--- config.mk ---
export PLATFORM = asap7
export DESIGN_NAME = led_pattern_sequencer_flat
export DESIGN_NICKNAME = d
export VERILOG_FILES = /design/src/rtl/led_pattern_sequencer_if.sv /design/src/rtl/led_pattern_sequencer.sv /design/src/flat_wrapper.sv
export SDC_FILE = /design/constraint.sdc
export NUM_CORES = 1
export LEC_CHECK = 0
export BUFFER_PORTS_ARGS = -buffer_cell BUFx3_ASAP7_75t_R
export CAP_MARGIN = 10
export CORE_ASPECT_RATIO = 1.75
export CORE_UTILIZATION = 45
export CORNER = BC
export DETAILED_ROUTE_END_ITERATION = 8
export GPL_TIMING_DRIVEN = 0
export HOLD_SLACK_MARGIN = 12.0
export PLACE_DENSITY = 0.71
export SLEW_MARGIN = 40
export SYNTH_ARGS = -nofsm -noshare
export SYNTH_HDL_FRONTEND = slang
export SYNTH_SLANG_ARGS = --single-unit
--- constraint.sdc ---
# times in ps, capacitances in fF
create_clock -name sys_clock -period 260 [get_ports sys_clock]
set_clock_uncertainty 5 [all_clocks]
set_input_delay 65 -clock sys_clock [delete_from_list [all_inputs] [get_ports sys_clock]]
set_output_delay 65 -clock sys_clock [all_outputs]
set_load 5 [all_outputs]
--- src/rtl/led_pattern_sequencer_if.sv ---
// led_pattern_sequencer_if: command handshake bundle carrying pattern, hold time and duty
interface led_pattern_sequencer_if;
  logic       cmd_valid;
  logic       cmd_ready;
  logic [3:0] cmd_pattern;
  logic [7:0] cmd_hold;
  logic [3:0] cmd_duty;
  modport master (output cmd_valid, cmd_pattern, cmd_hold, cmd_duty, input cmd_ready);
  modport slave (input cmd_valid, cmd_pattern, cmd_hold, cmd_duty, output cmd_ready);
endinterface

--- src/rtl/led_pattern_sequencer.sv ---
// led_pattern_sequencer: queued LED patterns shown for a tick-counted hold with PWM brightness
module led_pattern_sequencer #(
  parameter int DEPTH    = 4,
  parameter int PRESCALE = 100000
) (
  input  logic                     sys_clock,
  input  logic                     reset,
  led_pattern_sequencer_if.slave   cmd,
  output logic [3:0]               led_o,
  output logic [3:0]               led_t,
  output logic                     busy,
  output logic [$clog2(DEPTH):0]   fifo_level
);
  localparam int AW = $clog2(DEPTH);
  localparam int PW = $clog2(PRESCALE);
  localparam logic [1:0] IDLE = 2'd0;
  localparam logic [1:0] LOAD = 2'd1;
  localparam logic [1:0] SHOW = 2'd2;
  localparam logic [AW:0] FULL = (AW + 1)'(DEPTH);
  localparam logic [PW-1:0] P_LAST = PW'(PRESCALE - 1);
  logic [15:0]   mem [DEPTH];
  logic [15:0]   head;
  logic [AW-1:0] wr_ptr, rd_ptr;
  logic [1:0]    state;
  logic [PW-1:0] presc;
  logic [7:0]    hold_cnt;
  logic [3:0]    pat, duty, pwm_cnt, lit;
  logic          push, pop, tick;
  assign cmd.cmd_ready = (fifo_level != FULL) && !reset;
  assign push = cmd.cmd_valid && cmd.cmd_ready;
  assign pop  = state == LOAD;
  assign tick = presc == P_LAST;
  assign head = mem[rd_ptr];
  assign busy = (state != IDLE) || (fifo_level != '0);
  assign lit  = pat & {4{(pwm_cnt < duty) || (duty == 4'hF)}};
  // FIFO storage, entry packed as {pattern, hold, duty}
  always_ff @(posedge sys_clock)
    if (push) mem[wr_ptr] <= {cmd.cmd_pattern, cmd.cmd_hold, cmd.cmd_duty};
  // FIFO pointers and occupancy; pops only come from LOAD, which is entered only with data present
  always_ff @(posedge sys_clock)
    if (reset) begin
      wr_ptr     <= '0;
      rd_ptr     <= '0;
      fifo_level <= '0;
    end else begin
      if (push) wr_ptr <= wr_ptr + 1'b1;
      if (pop) rd_ptr <= rd_ptr + 1'b1;
      fifo_level <= (push && !pop) ? fifo_level + 1'b1 :
                    (pop && !push) ? fifo_level - 1'b1 : fifo_level;
    end
  // sequencer: fetch head, then hold it for max(hold,1) prescaler ticks
  always_ff @(posedge sys_clock)
    if (reset) begin
      state    <= IDLE;
      presc    <= '0;
      hold_cnt <= '0;
      pat      <= '0;
      duty     <= '0;
    end else if (state == IDLE) begin
      if (fifo_level != '0) state <= LOAD;
    end else if (state == LOAD) begin
      pat      <= head[15:12];
      hold_cnt <= (head[11:4] == 8'd0) ? 8'd1 : head[11:4];
      duty     <= head[3:0];
      presc    <= '0;
      state    <= SHOW;
    end else if (state == SHOW) begin
      presc <= tick ? '0 : presc + 1'b1;
      if (tick) begin
        hold_cnt <= hold_cnt - 1'b1;
        if (hold_cnt == 8'd1) state <= (fifo_level != '0) ? LOAD : IDLE;
      end
    end else begin
      state <= IDLE;
    end
  // free-running PWM phase and registered pad drive, released to pull-up outside SHOW
  always_ff @(posedge sys_clock)
    if (reset) begin
      pwm_cnt <= '0;
      led_t   <= 4'hF;
      led_o   <= 4'h0;
    end else begin
      pwm_cnt <= pwm_cnt + 1'b1;
      led_t   <= (state == SHOW) ? 4'h0 : 4'hF;
      led_o   <= (state == SHOW) ? lit : 4'h0;
    end
endmodule

--- src/flat_wrapper.sv ---
// flat-port wrapper written by rule: the top's interface ports become plain ports
module led_pattern_sequencer_flat 
#(
  parameter int DEPTH    = 4,
  parameter int PRESCALE = 100000
)
  (sys_clock, reset, led_o, led_t, busy, fifo_level, cmd_cmd_valid, cmd_cmd_pattern, cmd_cmd_hold, cmd_cmd_duty, cmd_cmd_ready);
  led_pattern_sequencer_if cmd_i ();
  input  logic sys_clock;
  input  logic reset;
  output logic [3:0] led_o;
  output logic [3:0] led_t;
  output logic busy;
  output logic [$clog2(DEPTH):0] fifo_level;
  input wire logic [$bits(cmd_i.cmd_valid)-1:0] cmd_cmd_valid;
  input wire logic [$bits(cmd_i.cmd_pattern)-1:0] cmd_cmd_pattern;
  input wire logic [$bits(cmd_i.cmd_hold)-1:0] cmd_cmd_hold;
  input wire logic [$bits(cmd_i.cmd_duty)-1:0] cmd_cmd_duty;
  output wire logic [$bits(cmd_i.cmd_ready)-1:0] cmd_cmd_ready;
  assign cmd_i.cmd_valid = cmd_cmd_valid;
  assign cmd_i.cmd_pattern = cmd_cmd_pattern;
  assign cmd_i.cmd_hold = cmd_cmd_hold;
  assign cmd_i.cmd_duty = cmd_cmd_duty;
  assign cmd_cmd_ready = cmd_i.cmd_ready;
  led_pattern_sequencer #(.DEPTH(DEPTH), .PRESCALE(PRESCALE)) u_core (.sys_clock(sys_clock), .reset(reset), .cmd(cmd_i), .led_o(led_o), .led_t(led_t), .busy(busy), .fifo_level(fifo_level));
endmodule
**Word level (Yosys, flattened, before mapping)**

Memory sizes are Yosys's and may differ from the RTL's. A register that Yosys moved wholly into a read port is not among the register bits.
Cells that the tools add are included.

- $add $sub $neg: 7
- Order comparisons: 1
- Eq/ne operators: 9
- Mux-type cells: 21
- Bitwise operators: 3
- Reductions and logical operators: 21

Operators with widths:

| operator | number |
|---|---|
| 17-bit 2-to-1 mux | 3 |
| 8-bit 2-to-1 mux | 4 |
| 17-bit by 1-bit adder with 17-bit output (second input constant) | 1 |
| 17-bit equality test (second input constant) | 1 |
| 2-bit 2-to-1 mux | 8 |
| 8-bit by 1-bit equality test with 1-bit output (second input constant) | 1 |
| 8-bit zero test | 1 |
| 2-bit nonzero test | 4 |
| 8-bit by 1-bit subtractor with 8-bit output (second input constant) | 1 |
| 3-bit 2-to-1 mux | 2 |
| 3-bit AND reduction | 2 |
| 2-bit by 1-bit adder with 2-bit output (second input constant) | 2 |
| 4-bit by 1-bit adder with 4-bit output (second input constant) | 1 |
| 4-bit AND | 1 |
| 4-bit equality test (second input constant) | 1 |
| 1-bit logical AND | 4 |
| 4-bit < comparator | 1 |
| 4-bit 2-to-1 mux | 1 |
| 4-bit by 1-bit != test with 1-bit output (second input constant) | 1 |
| 4-bit by 2-bit != test with 1-bit output (second input constant) | 1 |
| 2-bit AND reduction | 2 |
| 3-bit by 1-bit adder with 3-bit output (second input constant) | 1 |
| 1-bit zero test | 3 |
| 1-bit 2-to-1 mux | 3 |
| 10 further kinds | 12 |

- Register bits: 54
- Memory bits (writable): 64
- Input port bits: 19
- Output and inout bits: 13
- Word-level logic and storage cells: 74
- Memories kept: 1

Memories:

| name | depth | width | rd ports | clocked after memory_dff | write ports | RTL line | text |
|---|---|---|---|---|---|---|---|
| u_core.mem | 4 | 16 | 1 | 1 | 1 | led_pattern_sequencer.sv:21 | `logic [15:0] mem [DEPTH];` |

**Longest topological paths before layout**

Gate-level depths: netlist (run 1).

- Depth in word-level cells: 7
- Gate-level depth with buffers: 8
- Mapped depth without buffers: 6

**Worst setup path before layout (run 1)**

No wires, ideal clock.

- Kind: input to register
- From: input port reset
- To: memory u_core.mem[0][12]
- Setup time: 15.2 ps
- Arrival time: 205.1 ps
- Data required time: 239.8 ps
- Setup slack: 34.7 ps
- Cell stages on the path: 7
- Buffers on the path: 2
- Path through: INVx1 > OA211x2 > BUFx2 > AND3x1 > BUFx2 > NOR2x1 > AO21x1

- Longest elaborated chain between the ends: 5

Ends and longest elaborated chain:

| what | RTL line | text |
|---|---|---|
| from (decl) | flat_wrapper.sv:10 | `input logic reset;` |
| 1-bit zero test | led_pattern_sequencer.sv:29 | `assign cmd.cmd_ready = (fifo_level != FULL) && !reset;` |
| 1-bit logical AND | led_pattern_sequencer.sv:29 |  |
| 1-bit logical AND | led_pattern_sequencer.sv:30 | `assign push = cmd.cmd_valid && cmd.cmd_ready;` |
| 1-bit 2-to-1 mux | led_pattern_sequencer.sv:38 | `if (push) mem[wr_ptr] <= {cmd.cmd_pattern, cmd.cmd_hold, cmd.cmd_duty};` |
| 1-bit 2-to-1 mux (not written as such) | led_pattern_sequencer.sv:38 |  |
| to (decl) | led_pattern_sequencer.sv:21 |  |

No other way between the ends.

**Worst setup path after layout (run 1)**

- From: register u_core.state[1]
- To: output port busy

- Longest elaborated chain between the ends: 2

Ends and longest elaborated chain:

| what | RTL line | text |
|---|---|---|
| from (decl) | led_pattern_sequencer.sv:24 | `logic [1:0] state;` |
| from (signal assigned) | led_pattern_sequencer.sv:71 | `if (hold_cnt == 8'd1) state <= (fifo_level != '0) ? LOAD : IDLE;` |
| 2-bit nonzero test | led_pattern_sequencer.sv:34 | `assign busy = (state != IDLE) \|\| (fifo_level != '0);` |
| 1-bit logical OR | led_pattern_sequencer.sv:34 |  |
| to (decl) | flat_wrapper.sv:13 | `output logic busy;` |

No other way between the ends.

==> results by group, run 1 <==
Global route
  – Largest net degree at the start of global routing: 20
  – Vias in the first global route: 5,486
  – First-pass GRT wire length: 2.60 mm
  – GRT Total Usage: 8.51%
  – Total grt overflow: 0

Power
  – VDD IR-drop max: 0.00882 V
  – P_sw: 0.00100 W
  – Leak: 59.8 nW
  – Gate power share: 34.4%
  – Net Sw Frac: 29.9%
  – Clock power share: 28.5%
  – Int Pwr: 0.00235 W
  – PwrDens: 35,300 nW/um^2
  – Sequential share of power: 37.1%

Synthesis
  – FF+latch count, synth: 117
  – Top cell type's share of synthesized area: 42.0%
  – Yosys cell types: 38
  – Simple-gate share of the synthesized area: 27.3%
  – Yosys warnings: 1
  – Most instantiated cells after synthesis: 117 x DFFHQNx1, 90 x AO21x1, 83 x NOR2x1, 67 x INVx1, 41 x NAND2x1
  – Largest family of logic cells by synthesized area: simple AND/OR/NAND/NOR gates
  – Syn_nets: 660
  – Seq/Total Area, Yosys: 42.0%
  – Adder and majority gate portion of the synthesized area: 0%
  – Post-synthesis xor/xnor area fraction: 2.41%
  – Avg Cell Area, Syn: 0.127 sq um
  – Compound-Gate Fraction of Synth Area: 21.0%
  – Synth async-reset ratio: 0%
  – Cell with the most instances after synthesis: DFFHQNx1
  – Area leader, netlist: DFFHQNx1
  – Cell count after synthesis: 641
  – Top_reg_cell synth: DFFHQNx1
  – Synthesized cell area: 81.1 sq um
  – Area contributors post-synth: DFFHQNx1 42%, AO21x1 9.7%, NOR2x1 8.9%, OA211x2 4.9%, NAND2x1 4.4%

Timing
  – F_max: 3980 MHz
  – Crit share post-route: 96.6%
  – Rel. slew slack: 81.0%
  – Total Neg Setup Slack: 0 ps
  – Final hold violation count: 0
  – Setup ws final: 8.87 ps
  – RSZ-0062 raised after global routing: no
  – Fin. max-slew vios: 0
  – Post-layout minimum cycle time: 251 ps
  – Final setup violation count: 0
  – Worst Max-Slew Pin Slew: 60.9 ps

CTS
  – H-tree levels: 4
  – Deepest clock path buffer count: 2
  – Worst skew pair latency: 63 ps
  – TritonCTS clock tree: built
  – Cts bufs inserted: 17
  – CTS sink cnt: 117
  – Clock-pin slew on the worst setup and hold paths: 10 ps
  – CTS root buffer: BUFx4

Route
  – First-pass DRT Iterations: 4
  – Final WL: 1.63 mm
  – Post-DRT Antenna Nets: 0
  – Routed vias/inst: 6.58
  – DR iter-0 viols: 135
  – M4 WL: 82 microns
  – M3 WL: 962 microns
  – WL/cell: 1.92 microns
  – Vias after detailed routing: 5,567
  – WL M2: 536 microns
  – DRC: 0

Critical path
  – Critical path startpoint category: flop
  – Setup CP Type: reg -> out
  – Crit-path cells: BUFx3, AND3x1, INVx1, BUFx3
  – CP required: 190 ps
  – Slowest cell on the critical path: DFFHQNx1
  – Critical Path End Type: output port
  – Slowest cell delay on critical path: 50 ps
  – Crit-path most repeated cell: BUFx3
  – Max FO, Critical Path: 10
  – Critical Path AT: 181 ps

Layout
  – Filler Cell Count: 940
  – Share of cells above drive strength 1: 29.5%
  – Post-layout util: 53.5%
  – Multi-input gate area: 41.2 sq um
  – Area delta synth->final: 16.9%
  – N_diodes: 0
  – Final net count: 723
  – Storage cell area: 34.1 sq um

Floorplan
  – Die ar.: 240 sq um
  – # rows: 65
  – DIE WIDTH: 12.2 microns
  – Die height: 19.8 microns
  – Initial Utilization: 45.8%
  – Core box area: 177 sq um
  – I/O Pins: 32

Status
  – Outcome: finished, final reports clean

Placed design
  – DPL Wire Length: 1.21 mm
  – Final RePlAce weighted congestion: 0.557
  – PortBufs: 31
  – Dpl ws: -6.89 ps

Job
  – MaxCap Viol Count: 0

Min path
  – Hold Crit Class: in -> reg
[final timing paths]
path	startpoint	endpoint	slack, ps	cells past startpoint
max reg2reg	u_core.presc[2]$_SDFFE_PP0P_	u_core.presc[13]$_SDFFE_PP0P_	27	6
min	cmd_cmd_hold[3]	u_core.mem[3][7]$_DFFE_PP_	14	2
max	u_core.state[1]$_SDFFE_PP0P_	busy	9	4
min reg2reg	u_core.pat[0]$_SDFFE_PP0P_	u_core.led_o[0]$_SDFF_PP0_	32	1
[layout make-up]
cell class | count | share of cell area [%]
Tap cell | 130 | 4.00
Timing Repair Buffer | 45 | 3.93
Multi-Input combinational cell | 418 | 43.4
Sequential cell | 117 | 36.0
Buffer | 37 | 2.95
Clock inverter | 2 | 0.154
Inverter | 68 | 3.15
Clock buffer | 29 | 6.47
[power by group through the flow]
stage / sequential, W / clock, W / combinational [W]
after floorplan: 0.00125 / 0 / 0.00100
after global placement: 0.00126 / 0 / 0.00113
after detailed placement: 0.00127 / 0 / 0.00114
after CTS: 0.00124 / 0.000963 / 0.00115
after global routing: 0.00126 / 0.000982 / 0.00120
final: 0.00124 / 0.000956 / 0.00115
[what timing repair did]
action | 4_1_cts | 5_1_grt
setup buffers | 0 | 0
endpoints found under the setup margin | 1 | 1
gates resized for setup | 0 | 1
hold buffers | 14 | 0
endpoints found under the hold margin | 46 | 0
[registers in the layout, summed over array words and instances, names as in the netlist, named ones only]
| signal | flops |
|---|---|
| u_core.mem | 64 |
| u_core.state | 2 |
| u_core.pwm_cnt | 4 |
| u_core.wr_ptr | 2 |
| u_core.presc | 17 |
| u_core.hold_cnt | 8 |
| u_core.pat | 4 |
| u_core.fifo_level | 3 |
| u_core.led_t | 1 |
| u_core.led_o | 4 |
| u_core.rd_ptr | 2 |
| u_core.duty | 4 |
[critical path: cells and delay by family (launching register included)]
family                 cells  cell delay [ps]
and+or+nand+nor            1               20
DFF                        1               50
buffers and inverters      3               49
[cells by family after synthesis]
family,count (synthesis)
buf+inv,106
xor+xnor,12
compound gates,166
simple gates,240
flops,117
[layout by cell type (no fill, tap or decap), types with 2 or more instances in the layout]
cell,Yosys,routed
OR3x1,27,27
INVx3,0,2
OA21x2,14,14
BUFx24,0,2
BUFx3,6,38
AND3x1,22,22
AND2x2,22,22
AOI211x1,5,5
OR4x2,2,2
INVx1,67,67
OR4x1,9,9
OAI21x1,5,5
NOR2x1,83,83
OA211x2,34,34
XNOR2x1,2,2
OR5x1,2,2
AND4x1,8,8
XNOR2x2,7,7
BUFx12,0,7
NOR3x1,2,2
DFFHQNx1,117,117
XOR2x2,3,3
OR2x2,9,9
AND5x1,2,2
BUFx10,0,16
NAND2x1,41,41
NAND3x1,6,6
AOI21x1,11,11
BUFx2,32,46
AO21x1,90,90
AO22x1,2,2
[stage by stage]
stage	cells	cell area, sq um	power, W	hold slack [ps]
after floorplan	641	81.1	0.00225	32.4
after global placement	802	87.6	0.00239	34.1
after detailed placement	802	87.6	0.00240	34.4
after CTS	846	94.9	0.00336	12.0
after global routing	846	94.9	0.00344	13.3
final	846	94.9	0.00335	14.0
[routing by layer]
metal  part of all wire [%]  vias up  GRT usage, %
M2                       33     3026          15.1
M5                      2.8        0          2.74
M3                       59      216          20.9
M6                        0        0             0
M4                      5.0       49          1.83
M1                        -     2276             -
M7                        0        -             0
Power figures use the tool's default switching activity.
==> inputs of run 2 (changes only) <==
Settings changed: CELL_PAD_IN_SITES_DETAIL_PLACEMENT set to 0, CELL_PAD_IN_SITES_GLOBAL_PLACEMENT set to 1, PLACE_DENSITY 0.71 to 0.83.
==> results by group, run 2 (synthesized netlist as in run 1, its figures left out) <==
Layout
  – Top reg by flops: u_core.mem
  – Most common cell after layout, fill and taps aside: DFFHQNx1
  – Post-layout util: 52.9% (-0.60 points)
  – Finished Layout Cells: 847 (+0.12%)
  – Area delta synth->final: 15.6%
  – Largest register FFs: 64 (unchanged)
  – Final net count: 723 (unchanged)
  – Share of cells above drive strength 1: 29.7% (+0.24 points)
  – Design area: 93.8 sq um (-1.1%)
  – Filler Cell Count: 952 (+1.3%)
  – Most frequent cells in the layout: 116 x DFFHQNx1, 90 x AO21x1, 83 x NOR2x1, 67 x INVx1, 46 x BUFx2
  – N_diodes: 0 (unchanged)
  – Largest regs: u_core.mem: 64 flops, u_core.presc: 17 flops, u_core.hold_cnt: 8 flops

Critical path
  – Critical path depth: 4 (unchanged)
  – Reg-to-Reg End: u_core.mem[0][14]$_DFFE_PP_
  – R2R depth: 8 (+2)
  – Worst r2r src: u_core.fifo_level[0]$_SDFFE_PP0P_
  – Slowest cell delay on critical path: 41 ps (-9 ps)
  – Max FO, Critical Path: 10 (unchanged)
  – Critical Path End Type: output port
  – Worst path top cell family by delay: buffers and inverters
  – Crit path launch: u_core.state[0]$_SDFFE_PP0P_
  – Setup CP Type: reg -> out
  – Worst reg-to-reg setup slack: 24 ps (-3 ps)
  – Crit path to: busy
  – Critical path startpoint category: flop
  – Bufs and invs on worst path: 3 (unchanged)
  – Slowest cell on the critical path: DFFHQNx1
  – CP required: 190 ps (about the same)
  – Critical Path AT: 181 ps (about the same)
  – Crit-path cells: BUFx2, AND3x1, INVx1, BUFx3

Floorplan
  – Die height: 19.8 microns (unchanged)
  – Die ar.: 240 sq um (unchanged)
  – DIE WIDTH: 12.2 microns (unchanged)
  – Core box area: 177 sq um (unchanged)
  – Initial Utilization: 45.8% (unchanged)
  – # rows: 65 (unchanged)
  – I/O Pins: 32 (unchanged)

CTS
  – CTS sink cnt: 117 (unchanged)
  – H-tree levels: 4 (unchanged)
  – Worst skew pair latency: 62 ps (about the same)
  – Clock-pin slew on the worst setup and hold paths: 11 ps (about the same)
  – TritonCTS clock tree: built
  – Cts bufs inserted: 17 (unchanged)
  – CTS root buffer: BUFx4
  – Deepest clock path buffer count: 2 (unchanged)

Global route
  – M4 Resource Use GR: 2.13% (+0.30 points)
  – Vias in the first global route: 5,506 (+0.36%)
  – Most used routing layer: M3
  – GRT Total Usage: 8.52% (about the same)
  – M3 GRT Util: 20.7% (-0.18 points)
  – Total grt overflow: 0 (unchanged)
  – M2 GRT Util: 15.2% (+0.032 points)
  – First-pass GRT wire length: 2.59 mm (-0.54%)
  – Largest net degree at the start of global routing: 20 (unchanged)

Power
  – PwrDens: 34,100 nW/um^2 (-3.6%)
  – Leak: 58.7 nW (-1.9%)
  – VDD IR-drop max: 0.00739 V (-16%)

Timing
  – Final hold violation count: 0 (unchanged)
  – Post-layout minimum cycle time: 251 ps (-0.185 ps)
  – RSZ-0062 raised after global routing: no
  – Fin. max-slew vios: 0 (unchanged)
  – F_max: 3980 MHz (about the same)
  – Crit share post-route: 96.5% (about the same)
  – Final setup violation count: 0 (unchanged)
  – Rel. slew slack: 80.7% (-0.31 points)
  – Worst Max-Slew Pin Slew: 61.9 ps (+1.01 ps)
  – Setup ws final: 9.05 ps (+0.185 ps)

Route
  – M4 WL: 72 microns (-12%)
  – Vias after detailed routing: 5,565 (-0.036%)
  – WL/cell: 1.90 microns (-0.92%)
  – Post-DRT Antenna Nets: 0 (unchanged)
  – DRC: 0 (unchanged)
  – Routed vias/inst: 6.57 (-0.15%)
  – DR iter-0 viols: 91 (-33%)
  – First-pass DRT Iterations: 3 (-1)
  – Final WL: 1.61 mm (-0.80%)
  – M3 WL: 953 microns (-0.94%)
  – WL M2: 543 microns (+1.3%)

Status
  – Outcome: finished, final reports clean

Placed design
  – Dpl ws: -10.1 ps (-3.21 ps)
  – Placed Cells: 802 (unchanged)
  – DPL Wire Length: 1.21 mm (about the same)
  – Post-DP Area: 87.6 sq um (unchanged)
  – PortBufs: 31 (unchanged)
  – Final RePlAce weighted congestion: 0.566 (+1.7%)

Min path
  – Hold Crit Class: in -> reg
  – Hold_sp: cmd_cmd_hold[5]

Job
  – MaxCap Viol Count: 0 (unchanged)
==> run 2: changes by cell type in the layout (fill, tap and decap cells not counted), sizes merged <==
cell | previous run | this run
INV | 70 | 74
BUF | 111 | 108
==> run 2: stage by stage <==
step	hold WS, ps	total power (W)	TNS [ps]
2_1_floorplan	32.4	0.00225	0
3_3_place_gp	34.0	0.00239	-334
3_5_place_dp	33.8	0.00240	-313
4_1_cts	12.0	0.00320	0
5_1_grt	12.5	0.00329	0
6_report	14.2	0.00320	0
==> run 2: area by class of cell <==
cell class                 instances  area, sq um  share of cell area [%]
multi-input combinational        418         41.2                    43.9
sequential                       117         34.1                    36.4
clock buffer                      26         4.75                    5.07
tap                              130         3.79                    4.04
timing repair buffer              45         3.75                    3.99
inverter                          68         2.99                    3.19
buffer                            37         2.80                    2.98
clock inverter                     6        0.437                   0.466
==> run 2: what timing repair did <==
item / 4_1_cts / 5_1_grt
hold buffers: 4 / 9
hold endpoints to repair: 13 / 21
gates resized for setup: 0 / 2
endpoints found under the setup margin: 1 / 1
setup buffers: 0 / 1
==> run 2: power breakdown <==
part	switching [W]	total, W	internal [W]	leakage, nW
Sequential	0.000172	0.00124	0.00107	18.0
Clock	0.000289	0.000799	0.000510	4.72
Combinational	0.000539	0.00116	0.000616	35.9
Total	0.00100	0.00320	0.00220	58.7
==> run 2: layer usage <==
layer	vias to the layer above	share of wire (%)
M7	-	0
M3	203	59
M5	0	2.8
M2	3040	34
M6	0	0
M1	2278	-
M4	44	4.5
==> run 2: worst min-delay path by stage <==
stage / to / slack, ps / cells past startpoint
floorplan: u_core.led_o[0]$_SDFF_PP0_ / 32 / 1
global placement: u_core.led_o[1]$_SDFF_PP0_ / 34 / 1
detailed placement: u_core.led_o[0]$_SDFF_PP0_ / 34 / 1
CTS: u_core.mem[0][9]$_DFFE_PP_ / 12 / 2
global route: u_core.mem[0][15]$_DFFE_PP_ / 13 / 2
finish: u_core.mem[0][9]$_DFFE_PP_ / 14 / 2
